### src/rtl/cajero_multi_pkg.sv
// Shared types and constants for the cajero_multi ATM controller.
package cajero_multi_pkg;

  typedef enum logic [2:0] {
    StEsperaTarjeta,
    StRecibePin,
    StVerificaPin,
    StEsperaMonto,
    StCalcula,
    StTransaccion,
    StBloqueado
  } estado_e;

  localparam logic TransDeposito     = 1'b0;
  localparam logic TransRetiro       = 1'b1;
  localparam logic TarjetaLocal      = 1'b0;
  localparam logic TarjetaExtranjera = 1'b1;

endpackage

### src/rtl/cajero_multi_if.sv
// Front-end bus of the ATM controller: card/keypad/cash requests in, results and balance out.
interface cajero_multi_if #(
  parameter int unsigned PIN_DIGITS = 4,
  parameter int unsigned MONTO_W    = 32,
  parameter int unsigned BAL_W      = 64
);
  logic                    tarjeta_recibida;
  logic                    tipo_de_tarjeta;
  logic [4*PIN_DIGITS-1:0] pin;
  logic [3:0]              digito;
  logic                    digito_stb;
  logic                    tipo_trans;
  logic [MONTO_W-1:0]      monto;
  logic                    monto_stb;

  logic                    entregar_dinero;
  logic                    fondos_insuficientes;
  logic                    pin_incorrecto;
  logic                    advertencia;
  logic                    bloqueo;
  logic                    balance_actualizado;
  logic                    comision;
  logic                    limite_excedido;
  logic [BAL_W-1:0]        balance;

  modport master (
    output tarjeta_recibida, tipo_de_tarjeta, pin, digito, digito_stb,
    output tipo_trans, monto, monto_stb,
    input  entregar_dinero, fondos_insuficientes, pin_incorrecto, advertencia, bloqueo,
    input  balance_actualizado, comision, limite_excedido, balance
  );

  modport slave (
    input  tarjeta_recibida, tipo_de_tarjeta, pin, digito, digito_stb,
    input  tipo_trans, monto, monto_stb,
    output entregar_dinero, fondos_insuficientes, pin_incorrecto, advertencia, bloqueo,
    output balance_actualizado, comision, limite_excedido, balance
  );
endinterface

### src/rtl/cajero_multi_pin_shift.sv
// PIN digit collector: counts keypad strobes, shifts digits in MS-first, flags the last one.
module cajero_multi_pin_shift #(
  parameter int unsigned PIN_DIGITS = 4
) (
  input  logic                    clk_i,
  input  logic                    rst_ni,
  input  logic                    clr_i,
  input  logic                    en_i,
  input  logic [3:0]              digito_i,
  input  logic [4*PIN_DIGITS-1:0] pin_i,
  output logic                    done_o,
  output logic                    match_o
);

  localparam int unsigned CntW = $clog2(PIN_DIGITS + 1);
  localparam int unsigned PinW = 4 * PIN_DIGITS;

  logic [CntW-1:0] cnt_q;
  logic [PinW-1:0] shift_q;
  logic            done_q;

  always_ff @(posedge clk_i or negedge rst_ni) begin
    if (!rst_ni) begin
      cnt_q   <= '0;
      shift_q <= '0;
      done_q  <= 1'b0;
    end else if (clr_i) begin
      cnt_q   <= '0;
      shift_q <= '0;
      done_q  <= 1'b0;
    end else if (en_i) begin
      shift_q <= (shift_q << 4) | PinW'(digito_i);
      cnt_q   <= cnt_q + 1'b1;
      if (cnt_q == CntW'(PIN_DIGITS - 1)) begin
        done_q <= 1'b1;
      end
    end
  end

  assign done_o  = done_q;
  assign match_o = (shift_q == pin_i);

endmodule

### src/rtl/cajero_multi.sv
// ATM controller: PIN entry with attempt lock-out, repeated deposits/withdrawals, foreign-card fee.
// Define LIMITE_RETIRO_EN to enable the per-session withdrawal cap (LIMITE_EXCEDIDO).
module cajero_multi
  import cajero_multi_pkg::*;
#(
  parameter int unsigned     PIN_DIGITS      = 4,
  parameter int unsigned     MONTO_W         = 32,
  parameter int unsigned     BAL_W           = 64,
  parameter longint unsigned BALANCE_INICIAL = 1000,
  parameter int unsigned     MAX_INTENTOS    = 3,
  parameter int unsigned     COMISION_FIJA   = 5
`ifdef LIMITE_RETIRO_EN
  ,
  parameter longint unsigned LIMITE_RETIRO   = 500
`endif
) (
  input logic           clk,
  input logic           reset,
  cajero_multi_if.slave bus
);

  localparam int unsigned IntW = $clog2(MAX_INTENTOS + 1);
  localparam int unsigned SumW = BAL_W + 1;

  estado_e            estado_q;
  logic               tipo_tarjeta_q;
  logic               tipo_trans_q;
  logic [MONTO_W-1:0] monto_q;
  logic [SumW-1:0]    suma_q;
  logic [BAL_W-1:0]   balance_q;
  logic [IntW-1:0]    intentos_q;
  logic [IntW-1:0]    intentos_sig;
  logic               entregar_q, fondos_q, pin_inc_q, adv_q, bloqueo_q;
  logic               actualizado_q, comision_q, limite_q;
  logic               pin_clr, pin_en, pin_done, pin_match;
  logic               limite_hit;

`ifdef LIMITE_RETIRO_EN
  logic [BAL_W-1:0] acum_q;
  assign limite_hit = ({1'b0, acum_q} + SumW'(monto_q)) > SumW'(LIMITE_RETIRO);
`else
  assign limite_hit = 1'b0;
`endif

  assign intentos_sig = intentos_q + 1'b1;
  assign pin_clr      = (estado_q != StRecibePin);
  assign pin_en       = (estado_q == StRecibePin) && bus.tarjeta_recibida && bus.digito_stb &&
                        !pin_done;

  cajero_multi_pin_shift #(
    .PIN_DIGITS(PIN_DIGITS)
  ) u_pin_shift (
    .clk_i   (clk),
    .rst_ni  (reset),
    .clr_i   (pin_clr),
    .en_i    (pin_en),
    .digito_i(bus.digito),
    .pin_i   (bus.pin),
    .done_o  (pin_done),
    .match_o (pin_match)
  );

  always_ff @(posedge clk or negedge reset) begin
    if (!reset) begin
      estado_q       <= StEsperaTarjeta;
      tipo_tarjeta_q <= TarjetaLocal;
      tipo_trans_q   <= TransDeposito;
      monto_q        <= '0;
      suma_q         <= '0;
      balance_q      <= BAL_W'(BALANCE_INICIAL);
      intentos_q     <= '0;
      entregar_q     <= 1'b0;
      fondos_q       <= 1'b0;
      pin_inc_q      <= 1'b0;
      adv_q          <= 1'b0;
      bloqueo_q      <= 1'b0;
      actualizado_q  <= 1'b0;
      comision_q     <= 1'b0;
      limite_q       <= 1'b0;
`ifdef LIMITE_RETIRO_EN
      acum_q         <= '0;
`endif
    end else begin
      entregar_q    <= 1'b0;
      fondos_q      <= 1'b0;
      pin_inc_q     <= 1'b0;
      actualizado_q <= 1'b0;
      comision_q    <= 1'b0;
      limite_q      <= 1'b0;
      // Card removal aborts any session step, including strobes in the same cycle.
      if (estado_q != StBloqueado && estado_q != StEsperaTarjeta && !bus.tarjeta_recibida) begin
        estado_q <= StEsperaTarjeta;
      end else begin
        case (estado_q)
          StEsperaTarjeta: begin
            if (bus.tarjeta_recibida) begin
              tipo_tarjeta_q <= bus.tipo_de_tarjeta;
              estado_q       <= StRecibePin;
`ifdef LIMITE_RETIRO_EN
              acum_q         <= '0;
`endif
            end
          end
          StRecibePin: begin
            if (pin_done) estado_q <= StVerificaPin;
          end
          StVerificaPin: begin
            if (pin_match) begin
              intentos_q <= '0;
              adv_q      <= 1'b0;
              estado_q   <= StEsperaMonto;
            end else begin
              pin_inc_q  <= 1'b1;
              intentos_q <= intentos_sig;
              if (intentos_sig == IntW'(MAX_INTENTOS)) begin
                bloqueo_q <= 1'b1;
                adv_q     <= 1'b0;
                estado_q  <= StBloqueado;
              end else begin
                if (intentos_sig == IntW'(MAX_INTENTOS - 1)) adv_q <= 1'b1;
                estado_q <= StRecibePin;
              end
            end
          end
          StEsperaMonto: begin
            if (bus.monto_stb) begin
              monto_q      <= bus.monto;
              tipo_trans_q <= bus.tipo_trans;
              estado_q     <= StCalcula;
            end
          end
          StCalcula: begin
            // Deposit: widened sum for saturation; withdrawal: amount plus fee.
            if (tipo_trans_q == TransDeposito) begin
              suma_q <= {1'b0, balance_q} + SumW'(monto_q);
            end else begin
              suma_q <= SumW'(monto_q) +
                        ((tipo_tarjeta_q == TarjetaExtranjera) ? SumW'(COMISION_FIJA) : '0);
            end
            estado_q <= StTransaccion;
          end
          StTransaccion: begin
            if (tipo_trans_q == TransRetiro) begin
              if (limite_hit) begin
                limite_q <= 1'b1;
              end else if (suma_q > {1'b0, balance_q}) begin
                fondos_q <= 1'b1;
              end else begin
                balance_q     <= balance_q - suma_q[BAL_W-1:0];
                entregar_q    <= 1'b1;
                actualizado_q <= 1'b1;
                comision_q    <= (tipo_tarjeta_q == TarjetaExtranjera) && (COMISION_FIJA != 0);
`ifdef LIMITE_RETIRO_EN
                acum_q        <= acum_q + BAL_W'(monto_q);
`endif
              end
            end else begin
              balance_q     <= suma_q[BAL_W] ? '1 : suma_q[BAL_W-1:0];
              actualizado_q <= 1'b1;
            end
            estado_q <= StEsperaMonto;
          end
          StBloqueado: estado_q <= StBloqueado;
          default:     estado_q <= StEsperaTarjeta;
        endcase
      end
    end
  end

  assign bus.entregar_dinero      = entregar_q;
  assign bus.fondos_insuficientes = fondos_q;
  assign bus.pin_incorrecto       = pin_inc_q;
  assign bus.advertencia          = adv_q;
  assign bus.bloqueo              = bloqueo_q;
  assign bus.balance_actualizado  = actualizado_q;
  assign bus.comision             = comision_q;
  assign bus.limite_excedido      = limite_q;
  assign bus.balance              = balance_q;

endmodule

### src/flat_wrapper.sv
// flat-port wrapper written by rule: the top's interface ports become plain ports
module cajero_multi_flat import cajero_multi_pkg::*;
#(
  parameter int unsigned     PIN_DIGITS      = 4,
  parameter int unsigned     MONTO_W         = 32,
  parameter int unsigned     BAL_W           = 64,
  parameter longint unsigned BALANCE_INICIAL = 1000,
  parameter int unsigned     MAX_INTENTOS    = 3,
  parameter int unsigned     COMISION_FIJA   = 5

)
  (clk, reset, bus_tarjeta_recibida, bus_tipo_de_tarjeta, bus_pin, bus_digito, bus_digito_stb, bus_tipo_trans, bus_monto, bus_monto_stb, bus_entregar_dinero, bus_fondos_insuficientes, bus_pin_incorrecto, bus_advertencia, bus_bloqueo, bus_balance_actualizado, bus_comision, bus_limite_excedido, bus_balance);
  cajero_multi_if #(.PIN_DIGITS(PIN_DIGITS), .MONTO_W(MONTO_W), .BAL_W(BAL_W)) bus_i ();
  input logic clk;
  input logic reset;
  input wire logic [$bits(bus_i.tarjeta_recibida)-1:0] bus_tarjeta_recibida;
  input wire logic [$bits(bus_i.tipo_de_tarjeta)-1:0] bus_tipo_de_tarjeta;
  input wire logic [$bits(bus_i.pin)-1:0] bus_pin;
  input wire logic [$bits(bus_i.digito)-1:0] bus_digito;
  input wire logic [$bits(bus_i.digito_stb)-1:0] bus_digito_stb;
  input wire logic [$bits(bus_i.tipo_trans)-1:0] bus_tipo_trans;
  input wire logic [$bits(bus_i.monto)-1:0] bus_monto;
  input wire logic [$bits(bus_i.monto_stb)-1:0] bus_monto_stb;
  output wire logic [$bits(bus_i.entregar_dinero)-1:0] bus_entregar_dinero;
  output wire logic [$bits(bus_i.fondos_insuficientes)-1:0] bus_fondos_insuficientes;
  output wire logic [$bits(bus_i.pin_incorrecto)-1:0] bus_pin_incorrecto;
  output wire logic [$bits(bus_i.advertencia)-1:0] bus_advertencia;
  output wire logic [$bits(bus_i.bloqueo)-1:0] bus_bloqueo;
  output wire logic [$bits(bus_i.balance_actualizado)-1:0] bus_balance_actualizado;
  output wire logic [$bits(bus_i.comision)-1:0] bus_comision;
  output wire logic [$bits(bus_i.limite_excedido)-1:0] bus_limite_excedido;
  output wire logic [$bits(bus_i.balance)-1:0] bus_balance;
  assign bus_i.tarjeta_recibida = bus_tarjeta_recibida;
  assign bus_i.tipo_de_tarjeta = bus_tipo_de_tarjeta;
  assign bus_i.pin = bus_pin;
  assign bus_i.digito = bus_digito;
  assign bus_i.digito_stb = bus_digito_stb;
  assign bus_i.tipo_trans = bus_tipo_trans;
  assign bus_i.monto = bus_monto;
  assign bus_i.monto_stb = bus_monto_stb;
  assign bus_entregar_dinero = bus_i.entregar_dinero;
  assign bus_fondos_insuficientes = bus_i.fondos_insuficientes;
  assign bus_pin_incorrecto = bus_i.pin_incorrecto;
  assign bus_advertencia = bus_i.advertencia;
  assign bus_bloqueo = bus_i.bloqueo;
  assign bus_balance_actualizado = bus_i.balance_actualizado;
  assign bus_comision = bus_i.comision;
  assign bus_limite_excedido = bus_i.limite_excedido;
  assign bus_balance = bus_i.balance;
  cajero_multi #(.PIN_DIGITS(PIN_DIGITS), .MONTO_W(MONTO_W), .BAL_W(BAL_W), .BALANCE_INICIAL(BALANCE_INICIAL), .MAX_INTENTOS(MAX_INTENTOS), .COMISION_FIJA(COMISION_FIJA)) u_core (.clk(clk), .reset(reset), .bus(bus_i));
endmodule
### config.mk
export PLATFORM = ihp-sg13g2
export DESIGN_NAME = cajero_multi_flat
export DESIGN_NICKNAME = d
export VERILOG_FILES = /design/src/rtl/cajero_multi_pkg.sv /design/src/rtl/cajero_multi_if.sv /design/src/rtl/cajero_multi_pin_shift.sv /design/src/rtl/cajero_multi.sv /design/src/flat_wrapper.sv
export SDC_FILE = /design/constraint.sdc
export NUM_CORES = 1
export LEC_CHECK = 0
export ABC_AREA = 1
export BUFFER_PORTS_ARGS = -buffer_cell sg13g2_buf_2
export CORE_MARGIN = 20
export CORE_UTILIZATION = 62
export CTS_CLUSTER_SIZE = 6
export DETAILED_ROUTE_END_ITERATION = 12
export PLACE_DENSITY = 0.81
export SKIP_LAST_GASP = 1
export SLEW_MARGIN = 25
export SYNTH_ARGS = -nofsm -noshare
export SYNTH_HDL_FRONTEND = slang
export SYNTH_SLANG_ARGS = --single-unit
### constraint.sdc
create_clock -name clk -period 3.6 [get_ports clk]
set_clock_uncertainty 0.15 [all_clocks]
set_input_delay 0.72 -clock clk [delete_from_list [all_inputs] [get_ports clk]]
set_output_delay 0.72 -clock clk [all_outputs]
set_load 0.01 [all_outputs]
**After elaboration in Yosys (flattened, before gate mapping)**

Cells that the tools add are included.

- Bits in registers: 195
- Input bits: 59
- Output and inout bits: 72
- Logic and storage cells: 104

- Add/sub/neg operators: 5
- Order comparisons: 1
- Equal/unequal tests: 16
- Multiplexer cells: 41
- Bitwise operators: 3
- Reduce and logical (&&, ||, !) cells: 21

Operators by type and width:

| kind | count |
|---|---|
| $mux 64 | 3 |
| $add 32x65->65 | 1 |
| $add 64x32->65 | 1 |
| $gt 65x64->1 | 1 |
| $mux 65 | 1 |
| $sub 64x64->64 | 1 |
| $mux 16 | 2 |
| $mux 3 | 9 |
| $mux 1 | 24 |
| $pmux 3 s7 | 1 |
| $eq 16x16->1 | 1 |
| $or 16x4->16 | 1 |
| $reduce_and 3->1 | 5 |
| $eq 3x2->1 const B | 3 |
| $eq 3x3->1 const B | 3 |
| $ne 3x2->1 const B | 2 |
| $ne 3x3->1 const B | 2 |
| $reduce_and 2->1 | 3 |
| $reduce_bool 3->1 | 2 |
| $logic_and 1x1->1 | 5 |
| $eq 2x2->1 const B | 2 |
| $reduce_and 4->1 | 1 |
| $reduce_bool 2->1 | 2 |
| $add 3x1->3 const B | 1 |
| 8 further kinds | 10 |

**Depth between registers and ports, before layout**

Gate-level depths: netlist of the first run.

- Word-level depth: 6
- Depth in mapped cells: 41
- Gate-level depth less buffers: 40

**Hierarchy**

A second synthesis of the first run with hierarchy kept.

- Cell total of the unflattened synthesis: 2519
- Area, all modules: 28769.8 um^2

By module, submodules not included:

| module | times used | cells each | area an instance (um^2) | sequential area each (um^2) |
|---|---|---|---|---|
| cajero_multi | 1 | 2404 | 26931.8 | 8573.0 |
| cajero_multi_pin_shift | 1 | 115 | 1838.0 | 979.8 |

**Worst setup path before layout of the first run**

Ideal clock, no wire load.

- Kind: register to register
- From: reg u_core.tipo_tarjeta_q
- To: reg u_core.suma_q[31]
- Library setup time: 121 ps
- Arrival time: 2586 ps
- Data required time: 3329 ps
- Setup slack: 742 ps
- Cell stages (with the launch flop): 36
- Buffers on the path: 1
- Clock period less this slack: 2858 ps
- Cells stage by stage: dfrbpq_1 buf_16 and3_2 a21oi_2 nor2_2 nand2_2 nor2_2 nand2_2 nor2_2 nand2_2 nor2_2 nand2_2 nor2b_2 nand2_2 nor2_2 nand2_2 nor2b_2 nand2_2 nor2b_2 nand2_2 nor2b_2 nand2_2 nor2b_2 nand2_2 nor2b_2 nand2_2 nor2b_2 nand2_2 nor2_2 nand2_2 nor2b_2 nand2_2 nand2_2 nand2_1 nand2_2 a21oi_2

- Longest elaborated chain between the ends: 3

Ends and longest elaborated chain:

| what | line | text |
|---|---|---|
| start, declared | cajero_multi.sv:26 | `logic tipo_tarjeta_q;` |
| start signal, assigned | cajero_multi.sv:66 | `tipo_tarjeta_q <= TarjetaLocal;` |
| start signal, assigned | cajero_multi.sv:97 | `tipo_tarjeta_q <= bus.tipo_de_tarjeta;` |
| $mux 3 | cajero_multi.sv:138 | `((tipo_tarjeta_q == TarjetaExtranjera) ? SumW'(COMISION_FIJA) : '0);` |
| $add 32x65->65 | cajero_multi.sv:137 | `suma_q <= SumW'(monto_q) +` |
| $mux 65 | cajero_multi.sv:134 | `if (tipo_trans_q == TransDeposito) begin` |
| end signal, assigned | cajero_multi.sv:135 | `suma_q <= {1'b0, balance_q} + SumW'(monto_q);` |
| end signal, assigned | cajero_multi.sv:137 |  |
| end, declared | cajero_multi.sv:29 | `logic [SumW-1:0] suma_q;` |

Every way passes these cells.
A chain may end at the register's enable or synchronous reset.

**Worst setup path in the final report of the first run**

Ends and elaborated chain as after synthesis.

==> reports/results.ini, run 1 <==
[run_status]
status = complete, but fails checks
violations = fanout limit

[die]
rows = 55
die_area_um2 = 64480
n_tap_cell = 0
die_y_um = 253.9
io_pins = 131
fp.coreArea_um2 = 44410
start_util_pct = 63.90
fp.dieW_um = 253.9

[logic_synthesis]
synth_area_um2 = 28380
synth_flop_cell = dfrbpq_1
yosys_warnings = 1
seq_area_frac_synth_pct = 33.67
synth_cell_type_count = 36
synth_nets = 2517
synthTopCellsByArea = dfrbpq_1, nor2_1, nand2_1
yosysTopAreaCell = dfrbpq_1
synth_top_area_share_pct = 33.67
syn_area_per_cell_um2 = 11.54
syn_inst = 2458
ys_seq_elements = 195

[critical_path]
crit_type = flip-flop to flip-flop
cp.required_ns = 3.70
cp_slowest_cell = dfrbpq_2
crit_path_max_fanout = 5
arrival_ns = 3.45
path_common_cell = nand2_2
cp_slowest_stage_delay_ns = 0.22
crit_path_end_kind = flip-flop
worst-path-buf-inv = 0
crit_family = simple AND/OR/NAND/NOR gates
startpoint_type = flip-flop

[final_layout]
drive_gt1_share_pct = 9.966
finalNetCount = 2707
final_util_pct = 69.33
instances_no_fill = 2649
diodes = 0
syn_to_final_growth_pct = 8.498

[place]
dp.cells = 2580
gp_congestion = 0.5449
dpl.hpwl_mm = 50.80
io_buffers = 129

[cts]
clock_latency_ns = 0.38
cts_hold_buffers = 0
cts_tree = done
cts_num_sinks = 195
cts.path.max_buffers = 3
cts_root_buffer = buf_8
numCtsBuffers = 49
h-tree-depth = 5
clk_pin_slew_worst_paths_ns = 0.03

[routing]
ant_nets = 0
drt-wirelength-per-cell_um = 23.87
drc = 0
firstDrtPassIters = 5
vias = 16630
viasPerCell = 6.279
drtIter0Drc = 1107
routed_wirelength_mm = 63.24

[power_and_ir_drop]
leakage_nw = 999.2
peakVddDrop_mv = 9.227
powerDensity_nw_per_um2 = 416.8

[hold_path]
hold_class = flip-flop to flip-flop

[sta]
whs_ns = 0.1380
fin_crit_ns = 3.357
hold_viol = 0
period_share_pct = 93.26
max_freq_ghz = 0.2979
setup_viol = 0
grt_setup_unrepaired = yes
maxSlewViolCount = 0
tightest_slew_ns = 0.4689
maxSlewHeadroom_pct = 81.30
drv_fanout = 1

[global_routing]
grt_first_pass_wirelength_mm = 100.6
grt_pass1_vias = 15950
overflow = 0
grt_usage_pct = 12.73
antenna_found_initial = 0
grt_max_degree = 17

[run]
cap_violations = 0

timing repair:
action                     4_1_cts  5_1_grt
setup buffers                    0       17
gates resized for setup          0       12
setup endpoints to repair        0       35
hold endpoints to repair         0        0
Yosys cell counts (22+ instances only):
cell      instances
nand2b_1         28
o21ai_1         248
nand2_2          36
nor3_1           31
inv_1           419
xnor2_1          42
dfrbpq_1        195
nand3_1         118
buf_1            89
a21oi_1         253
a22oi_1          36
nand2_1         345
mux2_1           22
nor2_1          401
power breakdown:
| part | switching, W | internal (W) | total, W |
|---|---|---|---|
| clock | 0.000706 | 0.00132 | 0.00203 |
| sequential | 0.000564 | 0.00401 | 0.00457 |
| combinational | 0.00407 | 0.00216 | 0.00623 |
state kept, by name, summed over array words and instances (netlist names):
name	count
u_core.bus.fondos_insuficientes	1
u_core.intentos_q	2
u_core.bus.balance_actualizado	1
u_core.estado_q	3
u_core.u_pin_shift.done_o	1
u_core.u_pin_shift.shift_q	16
u_core.tipo_tarjeta_q	1
u_core.bus.comision	1
u_core.bus.entregar_dinero	1
u_core.monto_q	32
u_core.u_pin_shift.cnt_q	3
u_core.suma_q	65
u_core.bus.advertencia	1
u_core.bus.balance	64
u_core.tipo_trans_q	1
u_core.bus.pin_incorrecto	1
u_core.bus.bloqueo	1
logic make-up after synthesis:
kind of cell	share of synthesized area (%)
other	0.02558
buffers and inverters	12.77
XOR/XNOR	2.916
multiplexers	1.407
flip-flops	33.67
AND/OR/NAND/NOR	30.32
AO/OA/AOI/OAI	18.89
final timing paths:
| kind | from | end | slack, ns | depth (start not counted) |
|---|---|---|---|---|
| max | u_core.tipo_tarjeta_q$_DFFE_PN0P_ | u_core.suma_q[31]$_DFFE_PN0P_ | 0.24 | 34 |
| min in group asynchronous | reset | u_core.suma_q[8]$_DFFE_PN0P_ | 0.60 | 2 |
| min reg2reg | u_core.bus.bloqueo$_DFFE_PN0P_ | u_core.bus.bloqueo$_DFFE_PN0P_ | 0.14 | 1 |
| min | u_core.bus.bloqueo$_DFFE_PN0P_ | u_core.bus.bloqueo$_DFFE_PN0P_ | 0.14 | 1 |
| max in group asynchronous | reset | u_core.suma_q[23]$_DFFE_PN0P_ | 1.89 | 5 |
| max reg2reg | u_core.tipo_tarjeta_q$_DFFE_PN0P_ | u_core.suma_q[31]$_DFFE_PN0P_ | 0.24 | 34 |
cell type report:
| type | count | area [um^2] |
|---|---|---|
| Clock buffer | 49 | 1504 |
| Tie cell | 1 | 7.258 |
| Multi-Input combinational cell | 1716 | 15220 |
| Sequential cell | 195 | 9558 |
| Timing Repair Buffer | 263 | 2174 |
| Inverter | 422 | 2302 |
| Clock inverter | 3 | 16.33 |
| Fill cell | 2309 | 13620 |
stage by stage:
step | cell area, um^2 | total power (W) | TNS, ns | setup slack (ns)
2_1_floorplan | 28380 | 0.009180 | 0 | 0.7425
3_3_place_gp | 29100 | 0.01038 | 0 | 0.2916
3_5_place_dp | 29100 | 0.01057 | 0 | 0.1870
4_1_cts | 30620 | 0.01265 | 0 | 0.1800
5_1_grt | 30790 | 0.01373 | -0.09915 | -0.03159
6_report | 30790 | 0.01283 | 0 | 0.2428
cell usage in the layout, fill, tap and decap left out, drive strengths merged, types with 28 or more instances in the layout:
master  instances
nor3           33
inv           425
a21oi         258
o21ai         248
nor2          413
nand2b         29
xnor2          42
nor2b          28
nand3         118
dfrbpq        195
nand2         381
buf           312
a22oi          36
routing by layer:
metal | global-route usage, % | routed length (um) | up-vias
Metal1 | - | - | 8354
Metal2 | 31.36 | 31040 | 7568
Metal3 | 20.31 | 28100 | 699
Metal4 | 0.3822 | 3968 | 12
Metal5 | 0.06383 | 127 | -
Note: power is estimated with default switching activity, not from simulation.
==> run 2: changes to the inputs <==
Settings changed: CORE_MARGIN 20 to not set.
==> run 2 against run 1 <==
Compared with the run above: the flow still finishes with violations (fanout limit); clock-buffer cell count unchanged; core utilization decreased by 1.3 points; highest routed layer unchanged; sequential power hardly changed; non-clock buffer count decreased by 5; maximum frequency increased by 0.92%; clock power barely moved; die area shrank 3.9%; cell count is 0.19% lower; register-to-register slack better by 0.03 ns; sequential share of layout area barely moved.
==> reports/results.ini, run 2 (synthesized netlist as in run 1, its figures left out) <==
[critical_path]
arrival_ns = 3.43
rrSetupSlack_ns = 0.27
cp_slowest_stage_delay_ns = 0.22
crit_path_max_fanout = 5
crit_path_end_kind = flip-flop
cp_slowest_cell = dfrbpq_2
startpoint_type = flip-flop
crit_family = simple AND/OR/NAND/NOR gates
worst-path-buf-inv = 0
cp.required_ns = 3.70
path_common_cell = nand2_2
crit_type = flip-flop to flip-flop

[routing]
routed_wirelength_mm = 62.62
ant_nets = 0
drt-wirelength-per-cell_um = 23.68
drtIter0Drc = 1041
firstDrtPassIters = 5
viasPerCell = 6.328
drc = 0
vias = 16730

[power_and_ir_drop]
peakVddDrop_mv = 8.248
p_total_w = 0.01281
leakage_nw = 1052
powerDensity_nw_per_um2 = 416.7

[sta]
fin_crit_ns = 3.327
maxSlewHeadroom_pct = 73.26
drv_fanout = 1
hold_viol = 0
period_share_pct = 92.41
max_freq_ghz = 0.3006
grt_setup_unrepaired = yes
maxSlewViolCount = 0
tightest_slew_ns = 0.6705
setup_viol = 0

[cts]
cts_root_buffer = buf_8
clock_latency_ns = 0.38
h-tree-depth = 5
numCtsBuffers = 49
cts.path.max_buffers = 3
cts_tree = done
cts_num_sinks = 195
clk_pin_slew_worst_paths_ns = 0.03

[global_routing]
overflow = 0
grt_pass1_vias = 16130
grt_usage_pct = 13.25
grt_first_pass_wirelength_mm = 99.56
grt_max_degree = 17
antenna_found_initial = 0

[run_status]
violations = fanout limit
status = complete, but fails checks

[die]
n_tap_cell = 0
die_y_um = 248.9
die_area_um2 = 61970
rows = 56
start_util_pct = 62.76
fp.dieW_um = 248.9
fp.coreArea_um2 = 45210
io_pins = 131

[final_layout]
finalNetCount = 2702
diodes = 0
drive_gt1_share_pct = 9.985
instances_no_fill = 2644
syn_to_final_growth_pct = 8.332
top_register = u_core.suma_q
largest_reg_flops = 65
final_common_cell = inv_1
final_cell_mix = inv_1, nor2_1, nand2_1, a21oi_1, o21ai_1

[place]
gp_congestion = 0.5529
dp.cells = 2579
io_buffers = 129
dpl.hpwl_mm = 50.49

[hold_path]
hold_class = flip-flop to flip-flop

[run]
cap_violations = 0

[run 2: cell types whose count changed in the layout (fill, tap and decap cells not counted)]
cell / delta
buf_1: -4
buf_8: -1
nand2b_1: -1
nand2b_2: +1
nor2_1: -1
nor2_2: +1
nor2b_1: +1
nor2b_2: -1
[run 2: worst paths after layout]
| kind | depth (start not counted) | from | end |
|---|---|---|---|
| min in group asynchronous | 1 | reset | u_core.suma_q[55]$_DFFE_PN0P_ |
| max in group asynchronous | 5 | reset | u_core.monto_q[26]$_DFFE_PN0P_ |
| max reg2reg | 34 | u_core.tipo_tarjeta_q$_DFFE_PN0P_ | u_core.suma_q[31]$_DFFE_PN0P_ |
| min | 1 | u_core.bus.bloqueo$_DFFE_PN0P_ | u_core.bus.bloqueo$_DFFE_PN0P_ |
| max | 34 | u_core.tipo_tarjeta_q$_DFFE_PN0P_ | u_core.suma_q[31]$_DFFE_PN0P_ |
| min reg2reg | 1 | u_core.bus.bloqueo$_DFFE_PN0P_ | u_core.bus.bloqueo$_DFFE_PN0P_ |
[run 2: where the power goes]
group          switching [W]  internal (W)  total (W)
Combinational        0.00406       0.00215    0.00621
Sequential          0.000571       0.00401    0.00458
Clock               0.000693       0.00132    0.00202
[run 2: routing by layer]
metal	wire length [um]	global-route usage, %	part of all wire, %
Metal5	74	0.03932	0.12
Metal2	30690	32.81	49
Metal3	27600	20.78	44
Metal4	4246	0.6172	6.8
[run 2: metrics by stage]
step / hold WS, ns / area, um^2 / TNS [ns] / utilization [%] / setup slack [ns]
after detailed placement: 0.1274 / 29070 / 0 / 64.30 / 0.1838
final: 0.1331 / 30740 / 0 / 67.99 / 0.2734
after CTS: 0.1404 / 30590 / 0 / 67.66 / 0.1756
after global routing: 0.1592 / 30740 / -0.05587 / 67.99 / -0.03422
after floorplan: 0.1223 / 28380 / 0 / - / 0.7425
after global placement: 0.1290 / 29070 / 0 / 64.30 / 0.2911
[run 2: worst register-to-register path: cells and delay by family (launching register included)]
family | cells | stage delay [ns]
flops | 1 | 0.22
simple gates | 32 | 2.71
compound gates | 2 | 0.11
[run 2: final cells by class]
type / count / area [um^2]
clock buffer: 49 / 1504
clock inverter: 3 / 16.33
fill: 2406 / 14480
inverter: 422 / 2302
multi-input combinational: 1716 / 15230
sequential: 195 / 9558
tie: 1 / 7.258
timing repair buffer: 258 / 2121
[run 2: what timing repair did]
item / 4_1_cts / 5_1_grt
setup buffers: 0 / 13
endpoints found under the setup margin: 0 / 37
resized for setup: 0 / 13
hold buffers: 0 / 0
==> run 3: changes to the inputs <==
==> constraint.sdc (replaced) <==
create_clock -name clk -period 3.6 [get_ports clk]
set_clock_uncertainty 0.15 [all_clocks]
set_input_delay 1.08 -clock clk [delete_from_list [all_inputs] [get_ports clk]]
set_output_delay 1.08 -clock clk [all_outputs]
set_load 0.01 [all_outputs]
==> run 3 against run 2 <==
Compared with the run above: the flow still finishes with violations (fanout limit); largest cell class unchanged; largest power group unchanged; worst setup slack got worse by 0.0047 ns; via count decreased by 0.77%; clock-buffer cell count unchanged; flip-flop and latch count unchanged; sequential share of layout area about the same; final area about the same; sequential power about the same; combinational power about the same; core utilization about the same.
==> reports/results.ini, run 3 (synthesized netlist as in run 1, its figures left out) <==
[run_status]
status = complete, but fails checks
violations = fanout limit

[routing]
ant_nets = 0
viasPerCell = 6.280
drc = 0
firstDrtPassIters = 5
drtIter0Drc = 1121
vias = 16600
routed_wirelength_mm = 62.33
drt-wirelength-per-cell_um = 23.57

[final_layout]
final_common_cell = inv_1
ff_latch_area_um2 = 9556
final_cell_mix = inv_1, nor2_1, nand2_1, a21oi_1, o21ai_1
largest_reg_flops = 65
drive_gt1_share_pct = 9.871
multi_input_area_um2 = 15210
diodes = 0
top_register = u_core.suma_q
fin_area_um2 = 30730
finalNetCount = 2702
final_util_pct = 67.97
instances_no_fill = 2644
n_fill_cell = 2380
syn_to_final_growth_pct = 8.300

[die]
rows = 56
fp.coreArea_um2 = 45210
io_pins = 131
die_y_um = 248.9
n_tap_cell = 0
die_area_um2 = 61970
start_util_pct = 62.76
fp.dieW_um = 248.9

[sta]
tns_ns = 0
drv_fanout = 1
maxSlewHeadroom_pct = 79.75
maxSlewViolCount = 0
setup_viol = 0
period_share_pct = 92.54
max_freq_ghz = 0.3002
tightest_slew_ns = 0.5079
grt_setup_unrepaired = yes
fin_crit_ns = 3.331
hold_viol = 0

[power_and_ir_drop]
leakage_nw = 1056
pwr-share-seq_pct = 35.9
clkPwrFrac_pct = 15.8
power_switching_w = 0.005303
peakVddDrop_mv = 11.19
switching_share_pct = 41.51
pwr-share-comb_pct = 48.4
powerDensity_nw_per_um2 = 415.7
power.internal_w = 0.007470
p_total_w = 0.01277

[global_routing]
grt_first_pass_wirelength_mm = 100.2
antenna_found_initial = 0
grt_usage_pct = 13.27
grt_max_degree = 17
overflow = 0
grt_pass1_vias = 16160

[critical_path]
path_common_cell = nand2_1
cp_slowest_cell = dfrbpq_1
arrival_ns = 3.43
crit_type = flip-flop to flip-flop
startpoint_type = flip-flop
cp.required_ns = 3.69
crit_path_max_fanout = 5
cp_slowest_stage_delay_ns = 0.24
crit_path_end_kind = flip-flop

[cts]
h-tree-depth = 5
cts_root_buffer = buf_8
clk_pin_slew_worst_paths_ns = 0.03
numCtsBuffers = 49
cts.path.max_buffers = 3
cts_hold_buffers = 0
clock_latency_ns = 0.37
cts_tree = done
cts_num_sinks = 195

[place]
placed_cell_area_um2 = 29090
dp.cells = 2580
dpl.hpwl_mm = 50.45
gp_congestion = 0.5515
io_buffers = 129

[run]
cap_violations = 0

[hold_path]
hold_class = flip-flop to flip-flop

## run 3: final timing paths
check	startpoint	to	slack (ns)	cells past startpoint
max	u_core.bus.balance[1]$_DFFE_PN0P_	u_core.bus.balance[60]$_DFFE_PN0P_	0.27	35
min in group asynchronous	reset	u_core.suma_q[5]$_DFFE_PN0P_	0.84	1
min reg2reg	u_core.bus.bloqueo$_DFFE_PN0P_	u_core.bus.bloqueo$_DFFE_PN0P_	0.14	1
max in group asynchronous	reset	u_core.suma_q[33]$_DFFE_PN0P_	1.64	5
max reg2reg	u_core.bus.balance[1]$_DFFE_PN0P_	u_core.bus.balance[60]$_DFFE_PN0P_	0.27	35
min	u_core.bus.bloqueo$_DFFE_PN0P_	u_core.bus.bloqueo$_DFFE_PN0P_	0.14	1
## run 3: routing by layer
layer | global-route usage [%] | routed length (um)
Metal2 | 32.38 | 30230
Metal3 | 21.27 | 27540
Metal4 | 0.5822 | 4446
Metal5 | 0 | 112
## run 3: critical path, delay by kind of cell (launching register included)
family | cells | cell delay [ns]
flip-flops | 1 | 0.24
AND/OR/NAND/NOR | 27 | 2.00
buffers and inverters | 3 | 0.18
AO/OA/AOI/OAI | 5 | 0.64
## run 3: area by class of cell
cell class	count	share of cell area, %
multi-input combinational	1716	49.51
sequential	195	31.10
inverter	422	7.492
timing repair buffer	258	6.932
clock buffer	49	4.895
clock inverter	3	0.05314
tie	1	0.02362
## run 3: per-stage QoR
step	setup slack [ns]	hold WS, ns
4_1_cts	0.1620	0.1388
2_1_floorplan	0.7425	0.1223
3_3_place_gp	0.3230	0.1260
3_5_place_dp	0.1713	0.1347
5_1_grt	-0.03574	0.1475
6_report	0.2687	0.1353
## run 3: power groups by stage
stage	combinational, W	sequential (W)	clock [W]
after CTS	0.00603	0.00458	0.00203
after global routing	0.00691	0.00467	0.00212
after floorplan	0.00484	0.00434	0
final	0.00618	0.00458	0.00202
after detailed placement	0.00598	0.00460	0
after global placement	0.00582	0.00458	0
## run 3: what timing repair did
item / CTS / global route
endpoints found under the setup margin: 0 / 35
setup buffers: 0 / 12
gates resized for setup: 0 / 8
